===== src/rtl/common.sv =====
// Shared data-bus definitions: access sizes, request/response records and an
// alignment helper used by any stage that talks to the data bus.
package common;

  localparam int AXI_WORD_BYTES = 8;
  localparam int DATA_W         = 8 * AXI_WORD_BYTES;
  localparam int ADDR_W         = 64;

  typedef enum logic [1:0] {
    MSIZE1 = 2'd0,
    MSIZE2 = 2'd1,
    MSIZE4 = 2'd2,
    MSIZE8 = 2'd3
  } msize_t;

  typedef struct packed {
    logic                      valid;
    logic [ADDR_W-1:0]         addr;
    msize_t                    size;
    logic [AXI_WORD_BYTES-1:0] strobe;
    logic [DATA_W-1:0]         data;
  } dbus_req_t;

  typedef struct packed {
    logic              addr_ok;
    logic              data_ok;
    logic [DATA_W-1:0] data;
  } dbus_resp_t;

  // An access is misaligned when any address bit below its natural size is set.
  function automatic logic misaligned(logic [2:0] lo, msize_t size);
    case (size)
      MSIZE1:  return 1'b0;
      MSIZE2:  return lo[0];
      MSIZE4:  return |lo[1:0];
      default: return |lo;
    endcase
  endfunction

endpackage


===== src/rtl/pipes.sv =====
// Inter-stage pipeline records for the execute -> memory -> writeback path.
package pipes;

  import common::*;

  typedef struct packed {
    logic   memread;
    logic   memwrite;
    msize_t msize;
    logic   memext;
  } control_t;

  typedef struct packed {
    logic        valid;
    logic [63:0] pc;
    logic [31:0] raw_instr;
    logic [4:0]  dst;
    control_t    ctl;
    logic [63:0] aluout;
    logic [63:0] srcb;
  } execute_data_t;

  typedef struct packed {
    logic        valid;
    logic [63:0] pc;
    logic [31:0] raw_instr;
    logic [4:0]  dst;
    control_t    ctl;
    logic [63:0] result;
    logic        misalign;
  } memory_data_t;

  typedef enum logic {
    MEM_IDLE = 1'b0,
    MEM_REQ  = 1'b1
  } mem_state_t;

endpackage


===== src/rtl/memory_stage_memalign.sv =====
// Byte-lane steering for the data bus: shifts store data/strobes into the
// addressed lanes and pulls load data back out with sign/zero extension.
module memalign
  import common::*;
#(
  parameter int  AXI_WORD_BYTES = 8,
  localparam int LANE_BITS      = $clog2(AXI_WORD_BYTES)
) (
  input  logic [LANE_BITS-1:0]      st_lane,
  input  msize_t                    st_size,
  input  logic [63:0]               wdata,
  output logic [AXI_WORD_BYTES-1:0] strobe,
  output logic [63:0]               wdata_lane,
  input  logic [LANE_BITS-1:0]      ld_lane,
  input  msize_t                    ld_size,
  input  logic                      ld_ext,
  input  logic [63:0]               rdata,
  output logic [63:0]               rdata_ext
);

  logic [AXI_WORD_BYTES-1:0] strobe_base;
  logic [63:0]               rdata_shift;

  // NOTE: every output of a combinational block gets a value on every path;
  // the default-first pattern below keeps synthesis from inferring latches.
  always_comb begin
    strobe_base = '0;
    case (st_size)
      MSIZE1:  strobe_base = 8'h01;
      MSIZE2:  strobe_base = 8'h03;
      MSIZE4:  strobe_base = 8'h0F;
      default: strobe_base = 8'hFF;
    endcase
    strobe     = strobe_base << st_lane;
    wdata_lane = wdata << {st_lane, 3'b000};
  end

  always_comb begin
    rdata_shift = rdata >> {ld_lane, 3'b000};
    rdata_ext   = rdata_shift;
    case (ld_size)
      MSIZE1: rdata_ext = ld_ext ? {56'b0, rdata_shift[7:0]}
                                 : {{56{rdata_shift[7]}}, rdata_shift[7:0]};
      MSIZE2: rdata_ext = ld_ext ? {48'b0, rdata_shift[15:0]}
                                 : {{48{rdata_shift[15]}}, rdata_shift[15:0]};
      MSIZE4: rdata_ext = ld_ext ? {32'b0, rdata_shift[31:0]}
                                 : {{32{rdata_shift[31]}}, rdata_shift[31:0]};
      default: rdata_ext = rdata_shift;
    endcase
  end

endmodule


===== src/rtl/memory_stage.sv =====
// Memory pipeline stage: issues one data-bus load/store per record, stalls
// upstream until the response arrives, and registers the writeback record.
module memory_stage
  import common::*;
  import pipes::*;
#(
  parameter int  AXI_WORD_BYTES = 8,
  localparam int LANE_BITS      = $clog2(AXI_WORD_BYTES)
) (
  input  logic          clk,
  input  logic          reset,
  input  execute_data_t dataE,
  output dbus_req_t     dreq,
  input  dbus_resp_t    dresp,
  output memory_data_t  dataM,
  output logic          stallM
);

  mem_state_t state, state_next;

  // Request context captured on entry to MEM_REQ and held until data_ok.
  logic [63:0]               cap_pc;
  logic [31:0]               cap_raw_instr;
  logic [4:0]                cap_dst;
  control_t                  cap_ctl;
  logic [63:0]               cap_addr;
  logic [AXI_WORD_BYTES-1:0] cap_strobe;
  logic [63:0]               cap_data;

  memory_data_t dataM_next;
  logic         capture;
  logic         is_mem;
  logic         is_misaligned;

  logic [AXI_WORD_BYTES-1:0] st_strobe;
  logic [63:0]               st_data;
  logic [63:0]               ld_result;

  memalign #(.AXI_WORD_BYTES(AXI_WORD_BYTES)) u_memalign (
    .st_lane    (dataE.aluout[LANE_BITS-1:0]),
    .st_size    (dataE.ctl.msize),
    .wdata      (dataE.srcb),
    .strobe     (st_strobe),
    .wdata_lane (st_data),
    .ld_lane    (cap_addr[LANE_BITS-1:0]),
    .ld_size    (cap_ctl.msize),
    .ld_ext     (cap_ctl.memext),
    .rdata      (dresp.data),
    .rdata_ext  (ld_result)
  );

  assign is_mem        = dataE.ctl.memread | dataE.ctl.memwrite;
  assign is_misaligned = misaligned(dataE.aluout[2:0], dataE.ctl.msize);

  always_comb begin
    state_next = state;
    dataM_next = '0;
    stallM     = 1'b0;
    capture    = 1'b0;
    case (state)
      MEM_IDLE: begin
        if (dataE.valid) begin
          dataM_next.pc        = dataE.pc;
          dataM_next.raw_instr = dataE.raw_instr;
          dataM_next.dst       = dataE.dst;
          dataM_next.ctl       = dataE.ctl;
          if (!is_mem) begin
            dataM_next.valid  = 1'b1;
            dataM_next.result = dataE.aluout;
          end else if (is_misaligned) begin
            dataM_next.valid    = 1'b1;
            dataM_next.misalign = 1'b1;
          end else begin
            // Bubble while the bus op is outstanding; the record is rebuilt
            // from the captured context when data_ok arrives.
            dataM_next = '0;
            capture    = 1'b1;
            stallM     = 1'b1;
            state_next = MEM_REQ;
          end
        end
      end
      MEM_REQ: begin
        stallM = 1'b1;
        if (dresp.data_ok) begin
          stallM               = 1'b0;
          state_next           = MEM_IDLE;
          dataM_next.valid     = 1'b1;
          dataM_next.pc        = cap_pc;
          dataM_next.raw_instr = cap_raw_instr;
          dataM_next.dst       = cap_dst;
          dataM_next.ctl       = cap_ctl;
          dataM_next.result    = cap_ctl.memread ? ld_result : cap_addr;
        end
      end
      default: state_next = MEM_IDLE;
    endcase
  end

  // NOTE: sequential state uses non-blocking assignments so every register
  // samples pre-edge values regardless of statement order.
  always_ff @(posedge clk) begin
    if (reset) begin
      state <= MEM_IDLE;
      dataM <= '0;
      // NOTE: the capture registers are reset too, so dreq fields are all-zero
      // out of reset rather than X, even though dreq.valid already gates them.
      cap_pc        <= '0;
      cap_raw_instr <= '0;
      cap_dst       <= '0;
      cap_ctl       <= '0;
      cap_addr      <= '0;
      cap_strobe    <= '0;
      cap_data      <= '0;
    end else begin
      state <= state_next;
      dataM <= dataM_next;
      if (capture) begin
        cap_pc        <= dataE.pc;
        cap_raw_instr <= dataE.raw_instr;
        cap_dst       <= dataE.dst;
        cap_ctl       <= dataE.ctl;
        cap_addr      <= dataE.aluout;
        cap_strobe    <= dataE.ctl.memwrite ? st_strobe : '0;
        cap_data      <= dataE.ctl.memwrite ? st_data : '0;
      end
    end
  end

  always_comb begin
    dreq        = '0;
    dreq.valid  = (state == MEM_REQ);
    dreq.addr   = cap_addr;
    dreq.size   = cap_ctl.msize;
    dreq.strobe = cap_strobe;
    dreq.data   = cap_data;
  end

endmodule


===== config.mk =====
export PLATFORM = asap7
export DESIGN_NAME = memory_stage
export DESIGN_NICKNAME = d
export VERILOG_FILES = /design/src/rtl/common.sv /design/src/rtl/pipes.sv /design/src/rtl/memory_stage_memalign.sv /design/src/rtl/memory_stage.sv
export SDC_FILE = /design/constraint.sdc
export NUM_CORES = 1
export LEC_CHECK = 0
export ABC_AREA = 1
export ABC_CLOCK_PERIOD_IN_PS = 630
export BUFFER_PORTS_ARGS = -buffer_cell BUFx2_ASAP7_75t_R
export CAP_MARGIN = 20
export CORE_UTILIZATION = 40
export CORNER = BC
export DETAILED_ROUTE_END_ITERATION = 8
export PLACE_DENSITY_LB_ADDON = 0.2
export SYNTH_ARGS = -nofsm -noshare
export SYNTH_HDL_FRONTEND = slang
export SYNTH_HIERARCHICAL = 1
export SYNTH_MINIMUM_KEEP_SIZE = 0
export SYNTH_SLANG_ARGS = --single-unit

===== constraint.sdc =====
# times in ps, capacitances in fF
create_clock -name clk -period 630 [get_ports clk]
set_input_delay 31.5 -clock clk [delete_from_list [all_inputs] [get_ports clk]]
set_output_delay 31.5 -clock clk [all_outputs]
set_load 2 [all_outputs]

Yosys cells after proc, flatten, opt, wreduce, memory -nomap -nowiden. Index checks and enable logic that the tools add are counted.

Equal/unequal tests: 4. Shifts and indexed selects: 3. Muxes and demuxes: 24. Bitwise gates (word level): 4. Reduce and logical (&&, ||, !) cells: 5.

Operators with widths (number): $mux 64 (6); $pmux 171 s2 (1); $pmux 64 s3 (1); $mux 172 (1); $mux 171 (1); $mux 170 (1); $mux 106 (1); $shl 64x6->64 (1); $shr 64x6->64 (1); $pmux 8 s3 (1); $mux 1 (8); $mux 8 (1); $shl 8x3->8 (1); $eq 2x1->1 const B (2); $eq 2x2->1 const B (2); $logic_not 2->1 (2); $reduce_or 4->1 (1); $not 1->1 (3); $pmux 1 s3 (1); $reduce_or 3->1 (1); $pmux 1 s2 (1); $reduce_or 2->1 (1); $or 1x1->1 (1).

Register bits: 415. Bits of input ports: 303. Output and inout port bits: 312. Logic and storage cells: 61.

Depth between registers and ports, before layout. Gate-level depths: netlist of run 1.

Word-level depth: 6. Gate-level depth with buffers: 13. Gate-level depth less buffers: 11.

By module. Netlist of run 1, hierarchy kept.

Modules (own cells, without submodules): memory_stage (times used 1, cells an instance 2583, area each 331.943 um^2); memalign (times used 1, cells an instance 783, area each 75.903 um^2).

Worst setup path before layout of run 1. No wires, ideal clock.

Path type: reg-to-reg. From: register cap_addr[0]. To: register dataM[50] in the netlist's numbering. Setup time: 13.9 ps. Arrival: 236.3 ps. Path slack: 379.8 ps. Stages on the path, launching flop included: 14. Path buffers: 2. Clock period less this slack: 250.2 ps. Cell sequence: DFFHQNx1 -> INVx1 -> INVx2 -> NAND2x1 -> AOI21x1 -> OAI21x1 -> AOI21x1 -> NOR2x1 -> BUFx6f -> BUFx12f -> NAND3x2 -> OAI21x1 -> AO21x1 -> AOI21x1.

Longest elaborated chain between the ends: 6. Elaborated cells between the ends (all ways): 8. Classes of those cells: 1 x shift; 7 x mux.

RTL lines: start, declared (line memory_stage.sv:26) `logic [63:0] cap_addr;`; start signal, assigned (line memory_stage.sv:123) `cap_addr <= dataE.aluout;`; $shr 64x6->64 * (line memory_stage_memalign.sv:39) `rdata_shift = rdata >> {ld_lane, 3'b000};`; $mux 64 (on tied branches) (line memory_stage_memalign.sv:46, memory_stage_memalign.sv:42, memory_stage_memalign.sv:44); $pmux 64 s3 * (line memory_stage_memalign.sv:41) `case (ld_size)`; via ld_result[49] (line memory_stage.sv:37) `logic [63:0] ld_result;`; $mux 64 * (line memory_stage.sv:93) `dataM_next.result = cap_ctl.memread ? ld_result : cap_addr;`; $mux 171 * (line memory_stage.sv:85) `if (dresp.data_ok) begin`; $pmux 171 s2 * (line memory_stage.sv:60) `case (state)`; end signal, assigned (line memory_stage.sv:117) `dataM <= dataM_next;`; end, declared (line memory_stage.sv:15) `output memory_data_t dataM,`.

The timed path passes the listed nets; every way through them passes the cells marked *. A chain may end at the register's enable or synchronous reset.

Worst setup path after layout of run 1.
From: register cap_addr[0]. To: register dataM[44] in the netlist's numbering.

Same word-level chain as after synthesis.

==> results of run 1 <==
## how the worst min path moves through the flow
stage                                           end  slack, ps
after CTS                     dataM[105]$_SDFF_PP0_       0.05
after global routing          dataM[103]$_SDFF_PP0_        0.6
final                         dataM[131]$_SDFF_PP0_          3
after floorplan                dataM[64]$_SDFF_PP0_         37
after detailed placement  cap_data[28]$_SDFFE_PP0P_         43
after global placement    cap_data[24]$_SDFFE_PP0P_         43
## logic make-up after synthesis
family | after synthesis | share of synthesized area [%]
flip-flops | 415 | 29.7
AO/OA/AOI/OAI | 1218 | 33.5
AND/OR/NAND/NOR | 947 | 25.4
buffers and inverters | 786 | 11.4
## cells in the final DEF (no fill, tap or decap)
cell type	count
OR3x1	1
NAND3x1	269
INVx8	1
INVx1	450
NOR2x2	4
BUFx2	1326
BUFx8	4
OAI22x1	1
AND3x1	146
BUFx6f	23
INVx2	7
AOI22x1	2
OAI21x1	492
BUFx12	4
CKINVDCx6p67	1
OA21x2	20
INVx5	2
BUFx16f	23
NAND2x1	280
DFFHQNx2	1
DFFHQNx1	413
AO32x1	3
INVx11	1
AO22x1	15
BUFx24	2
BUFx3	33
AOI21x1	469
NAND3x2	5
OA211x2	11
NAND2x2	5
NOR2x1	36
AOI211x1	6
AND2x2	171
OR2x2	29
OR3x2	1
DFFHQNx3	1
AO21x1	199
BUFx4f	1
INVx3	5
## routing by layer
| layer | global-route usage [%] | part of all wire (%) |
|---|---|---|
| M2 | 29.4 | 39 |
| M3 | 23.3 | 46 |
| M4 | 3.59 | 11 |
| M5 | 3.29 | 4.6 |
| M6 | 0 | 0 |
| M7 | 0 | 0.017 |
## metrics by stage
stage	cell area [sq um]	hold WS (ps)	power (mW)	util, %	worst slack [ps]
global placement	441	43.1	1.77	43.9	199
floorplan	408	36.7	1.63	-	380
finish	504	2.73	2.68	50.1	149
CTS	504	0.0500	2.68	50.1	169
detailed placement	442	43.4	1.77	43.9	196
global route	504	0.614	2.75	50.1	128
## flip-flops by register name, summed over array words and instances, names as in the netlist
register       cells
cap_data          64
cap_ctl            3
state              1
cap_addr          64
dreq               2
cap_strobe         8
cap_dst            5
dataM            172
cap_pc            64
cap_raw_instr     32
## worst reg2reg max path: stages, from the launching register on
cell and delay, ps:
DFFHQNx1 42, INVx2 33, INVx2 92, NAND2x1 52
AOI21x1 20, OAI21x1 16, AOI21x1 23, NOR2x2 35
BUFx6f 36, NAND3x1 65, OAI21x1 10, AO21x1 21
AOI21x1 10, BUFx2 18
## power by group through the flow
stage	Clock (mW)	Sequential, mW	Combinational, mW
detailed placement	0	1.10	0.675
floorplan	0	1.09	0.544
finish	0.847	1.06	0.773
global placement	0	1.10	0.674
global route	0.887	1.06	0.803
CTS	0.857	1.06	0.763
## area by class of cell
cell class,instances,area share [%]
Clock buffer,38,1.97
Clock inverter,8,0.197
Inverter,459,4.03
Multi-Input combinational cell,2165,47.7
Sequential cell,415,24.0
Tap cell,293,1.69
Timing Repair Buffer,1378,20.4
==> impl_metrics.json, run 1 <==
{
  "seq_area_sq_um": 121,
  "p_leak_nw": 320,
  "ys.flop_type": "DFFHQNx1",
  "seqPwrFrac_pct": 39.6,
  "drt-total-wl_um": 12000,
  "fin_setup_tns_ps": 0,
  "holdBufCountCts": 706,
  "ctsResizeCount": 0,
  "sw_frac_of_total_pct": 32.7,
  "synth_top_cell_by_area": "DFFHQNx1",
  "die-area_sq_um": 1150,
  "drive_above_1_share_pct": 37.7,
  "core_area_sq_um": 1010,
  "power.density_nw_per_um2": 5320,
  "postCtsSetupRepairBufs": 0,
  "slew_violations": 33,
  "violations": "max-slew violations",
  "worstSetupStartpointType": "flop",
  "drtPass1Iterations": 6,
  "dr_wl_m4_um": 1290,
  "cp.required_ps": 699,
  "whs_path_depth": 3,
  "cts_tree": "built",
  "cts_buffers": 25,
  "grt_pass1_wl_um": 17900,
  "ant_nets": 0,
  "multi_input_area_sq_um": 241,
  "fin_worst_skew_ps": 8.22,
  "fmax_mhz": 2080,
  "cp_slowest_cell": "INVx2",
  "route.detailed.drc": 0,
  "rsz0062_at_grt": "no",
  "power.switching_mw": 0.878,
  "reg2regPathDepth": 13,
  "timing.slew.headroom_pct": -15.9,
  "crit_cells": 13,
  "num_rows": 117,
  "min_from": "reset",
  "power.internal_mw": 1.80,
  "fillers": 5354,
  "synth_area_leaders": "DFFHQNx1 30%, OAI21x1 14%, AOI21x1 13%, NAND3x1 11%, NAND2x1 6.0%",
  "die_h_um": 33.9,
  "grt_start_max_net_pins": 145,
  "area_growth_pct": 23.7,
  "period_share_pct": 76.3,
  "synth.avg_cell_area_sq_um": 0.121,
  "cts.sinks": 415,
  "status": "complete, but fails checks",
  "yosysUniqueCellTypes": 32,
  "crit_start": "cap_addr[0]$_SDFFE_PP0P_",
  "track_usage_pct": 12.2,
  "yosys_warnings": 33,
  "endpoint": "dataM[44]$_SDFF_PP0_",
  "dp.cells": 4001,
  "hold_viol": 0,
  "top_level_ports": 615,
  "synth.top_cell.area_share_pct": 29.7,
  "cts-root-buf": "BUFx8",
  "synth-async-reset-ratio_pct": 0,
  "vias": 33900,
  "routed_via_density": 7.13,
  "cp_data_arrival_time_ps": 550,
  "antenna_cells": 0,
  "slowest_delay_ps": 92,
  "wl_m3_um": 5530,
  "ys_ff_latch": 415,
  "cap_violations": 0,
  "p_comb_share_pct": 28.8,
  "clkLatencyLatePin_ps": 76,
  "hold_path_class": "in -> reg",
  "reg2reg_from": "cap_addr[0]$_SDFFE_PP0P_",
  "worst_path_most_repeated_cell": "AOI21x1",
  "layout.nets": 4747,
  "r2r_end": "dataM[44]$_SDFF_PP0_",
  "die-width_um": 33.9,
  "start_util_pct": 40.5,
  "place_hpwl_um": 8170,
  "crit_family": "buffers and inverters",
  "postSynthNetCount": 3669,
  "crit_chain": "INVx2, INVx2, NAND2x1, AOI21x1, OAI21x1, AOI21x1, NOR2x2, BUFx6f, NAND3x1, OAI21x1, AO21x1, AOI21x1, BUFx2",
  "crit_fanout": 64,
  "htreeDepth": 1,
  "tightest_slew_ps": 371,
  "clk_transition_reported_paths_ps": 14,
  "path_class": "reg -> reg",
  "cp-end-kind": "flop",
  "peakVddDrop_uv": 3450,
  "wl_per_cell_um": 2.53,
  "path_buf_inv": 4,
  "routabilityCongestion": 0.577,
  "seq_area_frac_synth_pct": 29.7,
  "final_cells": 4756,
  "drt-initial-drc-count": 551,
  "synth_commonest_cells": "492 x OAI21x1, 469 x AOI21x1, 453 x INVx1",
  "netlist_area_sq_um": 408,
  "clock_power_share_pct": 31.6,
  "portBuffers": 613,
  "synth_most_common_cell": "OAI21x1",
  "regToRegSetupSlack_ps": 149,
  "route.layer.m2.wl_um": 4660,
  "syn_inst": 3366,
  "cts_buffer_depth": 3,
  "setup_viol": 0,
  "grt_pass1_vias": 30800,
  "period_needed_ps": 481,
  "grt_overflow": 0
}
Note: power is estimated with default switching activity, not from simulation.
==> run 2, diff against run 1 <==
--- a/config.mk
+++ b/config.mk
@@ -6,7 +6,7 @@
 export NUM_CORES = 1
 export LEC_CHECK = 0
 export ABC_AREA = 1
-export ABC_CLOCK_PERIOD_IN_PS = 630
+export ABC_CLOCK_PERIOD_IN_PS = 410
 export BUFFER_PORTS_ARGS = -buffer_cell BUFx2_ASAP7_75t_R
 export CAP_MARGIN = 20
 export CORE_UTILIZATION = 40
==> constraint.sdc (replaced) <==
# times in ps, capacitances in fF
create_clock -name clk -period 410 [get_ports clk]
set_input_delay 20.5 -clock clk [delete_from_list [all_inputs] [get_ports clk]]
set_output_delay 20.5 -clock clk [all_outputs]
set_load 2 [all_outputs]
==> run 2 against run 1 <==
The flow now finishes without violations. Sequential share of layout area shrank 0.98 points. Non-clock buffer count is 282 higher. Worst hold slack improved by 0.60 ps. Routed wire length is 2.1% higher. Critical path type unchanged. Critical endpoint is now dataM[36]$_SDFF_PP0_. Largest power group unchanged.
==> impl_metrics.json, run 2 (synthesized netlist as in run 1, its figures left out) <==
{
  "status": "finished clean",
  "peakVddDrop_uv": 4720,
  "layout_setup_ws_ps": 62.3,
  "drtPass1Iterations": 4,
  "dp_slack_ps": 89.6,
  "fin_setup_tns_ps": 0,
  "vias": 35200,
  "dp.cells": 4039,
  "fillers": 5331,
  "period_share_pct": 84.8,
  "cp_data_arrival_time_ps": 413,
  "crit_fanout": 21,
  "cts_buffer_depth": 3,
  "wl_per_cell_um": 2.44,
  "fmax_mhz": 2880,
  "fin_util_pct": 52.3,
  "final_common_cell": "BUFx2",
  "start_util_pct": 40.5,
  "htreeDepth": 1,
  "fin_worst_skew_ps": 8.74,
  "grt_overflow": 0,
  "top_register": "dataM",
  "clkLatencyLatePin_ps": 78,
  "ctsResizeCount": 0,
  "final_cells": 5036,
  "die-width_um": 33.9,
  "cts-root-buf": "BUFx8",
  "cts.sinks": 415,
  "rsz0062_at_grt": "no",
  "portBuffers": 613,
  "p_leak_nw": 337,
  "die-area_sq_um": 1150,
  "routabilityCongestion": 0.594,
  "grt_pass1_wl_um": 18100,
  "die_h_um": 33.9,
  "antenna_cells": 0,
  "postCtsSetupRepairBufs": 0,
  "largest_register_ffs": 172,
  "drt-initial-drc-count": 590,
  "slew_violations": 0,
  "cts_buffers": 24,
  "top_level_ports": 615,
  "grt_start_max_net_pins": 110,
  "core_area_sq_um": 1010,
  "cp-end-kind": "flop",
  "place_hpwl_um": 8410,
  "worstSetupStartpointType": "flop",
  "drt-total-wl_um": 12300,
  "drive_above_1_share_pct": 41.3,
  "ant_nets": 0,
  "setup_viol": 0,
  "num_rows": 117,
  "clk_transition_reported_paths_ps": 18,
  "layout.nets": 5028,
  "cap_violations": 0,
  "cp.required_ps": 476,
  "power.density_nw_per_um2": 7880,
  "path_class": "reg -> reg",
  "routed_via_density": 6.99,
  "holdBufCountCts": 817,
  "hold_viol": 0,
  "tightest_slew_ps": 302,
  "timing.slew.headroom_pct": 5.47,
  "cts_tree": "built",
  "mostFrequentLayoutCells": "1566 x BUFx2, 492 x OAI21x1, 469 x AOI21x1, 450 x INVx1, 413 x DFFHQNx1",
  "grt_pass1_vias": 32000,
  "area_growth_pct": 29.0,
  "track_usage_pct": 12.3,
  "route.detailed.drc": 0,
  "period_needed_ps": 348,
  "hold_path_class": "in -> reg"
}
==> run 2: worst paths after layout <==
kind | slack (ps) | endpoint | cells after the start | start
min reg2reg | 42 | dataM[170]$_SDFF_PP0_ | 3 | cap_pc[63]$_SDFFE_PP0P_
max | 62 | dataM[36]$_SDFF_PP0_ | 13 | cap_addr[0]$_SDFFE_PP0P_
max reg2reg | 62 | dataM[36]$_SDFF_PP0_ | 13 | cap_addr[0]$_SDFFE_PP0P_
min | 3 | dataM[153]$_SDFF_PP0_ | 7 | dataE[216]
==> run 2: metrics by stage <==
step / power, mW / hold WS [ps] / cell area (sq um)
6_report: 4.15 / 3.33 / 526
5_1_grt: 4.25 / 0.409 / 526
4_1_cts: 4.12 / -39.4 / 516
3_5_place_dp: 2.73 / 41.9 / 445
3_3_place_gp: 2.73 / 41.7 / 445
2_1_floorplan: 2.51 / 25.7 / 408
==> run 2: final cells by class <==
type                       count  area, sq um  share of cell area, %
multi-input combinational   2165          241                   45.7
tap                          293         8.54                   1.62
clock inverter                 8         1.27                  0.241
sequential                   415          121                   23.0
timing repair buffer        1660          125                   23.7
inverter                     459         20.4                   3.87
clock buffer                  36         9.56                   1.82
==> run 2: per-layer routing <==
metal  track usage, %  wire length [um]
M7                  0                 0
M6                  0                 0
M5               2.94               521
M4               3.68              1240
M3               24.7              5870
M2               28.5              4640
==> run 2: power breakdown <==
part,leakage [nW],internal (mW),switching [mW]
logic,258,0.495,0.743
registers,68.2,1.61,0.0223
clock network,10.2,0.673,0.607
total,337,2.77,1.37
==> run 2: critical path: stages (launching register included) <==
cell      delay [ps]
DFFHQNx1          43
INVx2             33
INVx2             41
NAND2x1           15
AOI21x1           16
OAI21x1           14
AOI21x1           23
NOR2x2            28
BUFx3             38
NAND3x1           17
OAI21x1            8
AO21x1            20
AOI21x1            9
BUFx2             16
==> run 3, diff against run 2 <==
--- a/config.mk
+++ b/config.mk
@@ -5,8 +5,8 @@
 export SDC_FILE = /design/constraint.sdc
 export NUM_CORES = 1
 export LEC_CHECK = 0
-export ABC_AREA = 1
-export ABC_CLOCK_PERIOD_IN_PS = 410
+export ABC_AREA = 0
+export ABC_CLOCK_PERIOD_IN_PS = 313
 export BUFFER_PORTS_ARGS = -buffer_cell BUFx2_ASAP7_75t_R
 export CAP_MARGIN = 20
 export CORE_UTILIZATION = 40
==> constraint.sdc (replaced) <==
# times in ps, capacitances in fF
create_clock -name clk -period 313 [get_ports clk]
set_input_delay 15.65 -clock clk [delete_from_list [all_inputs] [get_ports clk]]
set_output_delay 15.65 -clock clk [all_outputs]
set_load 2 [all_outputs]
==> run 3 against run 2 <==
Die area is 20% lower. Via count is 12% lower. Non-clock buffer count is 183 lower. Worst hold slack worse by 2.2 ps. Largest cell class unchanged. Global-route usage up 0.81 points. Largest power group unchanged.
==> impl_metrics.json, run 3 <==
{
  "cts.sinks": 415,
  "mostFrequentLayoutCells": "1421 x BUFx2, 463 x INVx1, 415 x DFFHQNx1, 274 x AND2x2, 231 x OA211x2",
  "final_cells": 4300,
  "layout_setup_ws_ps": 5.66,
  "reg2regPathDepth": 11,
  "fin_setup_tns_ps": 0,
  "dp_slack_ps": 30.9,
  "grt_start_max_net_pins": 112,
  "area_growth_pct": 33.6,
  "wl_per_cell_um": 2.51,
  "cp.required_ps": 381,
  "drt-total-wl_um": 10800,
  "final_common_cell": "BUFx2",
  "fmax_mhz": 3250,
  "status": "finished clean",
  "drive_above_1_share_pct": 59.3,
  "drt-initial-drc-count": 809,
  "fin_worst_skew_ps": 8.52,
  "grt_pass1_vias": 27800,
  "yosysUniqueCellTypes": 28,
  "hold_path_class": "in -> reg",
  "cp-end-kind": "flop",
  "busiest_layer": "M2",
  "antenna_cells": 0,
  "grt_overflow": 0,
  "routed_via_density": 7.19,
  "start_util_pct": 40.2,
  "largest_register_ffs": 172,
  "postCtsSetupRepairBufs": 0,
  "cp_data_arrival_time_ps": 376,
  "ys_ff_latch": 415,
  "synth.avg_cell_area_sq_um": 0.117,
  "crit_chain": "INVx2, INVx2, AO21x1, OR3x1, AND5x1, BUFx6f, OR3x1, AND2x2, OA21x2, OA21x2, BUFx2",
  "synth_top_cell_by_area": "DFFHQNx1",
  "htreeDepth": 1,
  "cp_slowest_cell": "DFFHQNx1",
  "routabilityCongestion": 0.593,
  "worstSetupStartpointType": "flop",
  "drtPass1Iterations": 4,
  "whs_path_depth": 6,
  "clk_transition_reported_paths_ps": 15,
  "slew_violations": 0,
  "seq_area_frac_synth_pct": 37.4,
  "core_area_sq_um": 805,
  "netlist_area_sq_um": 323,
  "place_hpwl_um": 7280,
  "grt_pass1_wl_um": 15500,
  "rsz0062_at_grt": "no",
  "cts_tree": "built",
  "die-width_um": 30.4,
  "die-area_sq_um": 926,
  "dp.cells": 3456,
  "period_share_pct": 98.2,
  "route.detailed.drc": 0,
  "syn_inst": 2769,
  "clkLatencyLatePin_ps": 74,
  "die_h_um": 30.4,
  "period_needed_ps": 307,
  "portBuffers": 613,
  "power.density_nw_per_um2": 11600,
  "vias": 30900,
  "yosys_warnings": 33,
  "postSynthNetCount": 3072,
  "cts-root-buf": "BUFx8",
  "fillers": 4114,
  "path_class": "reg -> reg",
  "synth_commonest_cells": "468 x INVx1, 415 x DFFHQNx1, 274 x AND2x2",
  "synth.top_cell.area_share_pct": 37.4,
  "synth-async-reset-ratio_pct": 0,
  "cts_buffers": 23,
  "setup_viol": 0,
  "grt_use_m2_pct": 30.2,
  "m3_usage_pct": 25.4,
  "track_usage_pct": 13.1,
  "ant_nets": 0,
  "synth_most_common_cell": "INVx1",
  "synth_area_leaders": "DFFHQNx1 37%, OA211x2 8.3%, AND2x2 7.4%, INVx1 6.3%, OA21x2 5.5%",
  "top_level_ports": 615,
  "tightest_slew_ps": 262,
  "m4_usage_pct": 4.41,
  "cap_violations": 0,
  "peakVddDrop_uv": 5650,
  "top_register": "dataM",
  "p_leak_nw": 294,
  "layout.nets": 4325,
  "hold_viol": 0,
  "seq_area_sq_um": 121,
  "timing.slew.headroom_pct": 18.0,
  "ys.flop_type": "DFFHQNx1",
  "crit_fanout": 55,
  "slowest_delay_ps": 39,
  "multi_input_area_sq_um": 163,
  "cts_buffer_depth": 3,
  "num_rows": 105
}
## run 3: what timing repair did
action	CTS	global route
endpoints found under the hold margin	406	113
endpoints found under the setup margin	0	20
gates resized for setup	0	1
hold buffers	700	103
## run 3: critical path: cells and delay by family, from the launching register on
kind / cells / cell delay, ps
simple gates: 4 / 97
buf+inv: 4 / 73
flops: 1 / 39
compound gates: 3 / 59
## run 3: kinds of logic after synthesis
family	share of synthesized area [%]
buffers and inverters	12.2
AOI/OAI and AO/OA	27.4
and+or+nand+nor	23.0
DFF	37.4
## run 3: stage by stage
stage / instance area (sq um) / total power [mW] / utilization, % / hold slack [ps]
2_1_floorplan: 323 / 3.08 / - / 20.8
3_3_place_gp: 364 / 3.35 / 45.1 / 33.5
3_5_place_dp: 364 / 3.35 / 45.1 / 33.7
4_1_cts: 424 / 4.98 / 52.7 / -26.1
5_1_grt: 432 / 5.13 / 53.6 / 0.0125
6_report: 432 / 5.02 / 53.6 / 1.18
## run 3: power breakdown
| group | switching (mW) | internal, mW |
|---|---|---|
| logic | 0.651 | 0.686 |
| registers | 0.0322 | 2.14 |
| clock network | 0.756 | 0.762 |
## run 3: final timing paths
path | slack [ps] | endpoint | startpoint
worst max-delay path | 6 | dataM[19]$_SDFF_PP0_ | cap_addr[1]$_SDFFE_PP0P_
worst min-delay path | 1 | cap_data[8]$_SDFFE_PP0P_ | dataE[8]
worst max register to register | 6 | dataM[19]$_SDFF_PP0_ | cap_addr[1]$_SDFFE_PP0P_
worst min register to register | 48 | dataM[126]$_SDFF_PP0_ | cap_pc[19]$_SDFFE_PP0P_
## run 3: area by class of cell
cell class	count	area share (%)
timing repair buffer	1477	25.4
tap	263	1.78
clock buffer	33	1.93
inverter	468	4.76
sequential	415	28.0
multi-input combinational	1637	37.8
clock inverter	7	0.334
## run 3: per-layer routing
| layer | vias up | wire [um] |
|---|---|---|
| M2 | 16400 | 3920 |
| M5 | 4 | 549 |
| M6 | 0 | 0 |
| M4 | 423 | 1320 |
| M1 | 11700 | - |
| M7 | - | 0 |
| M3 | 2405 | 4990 |
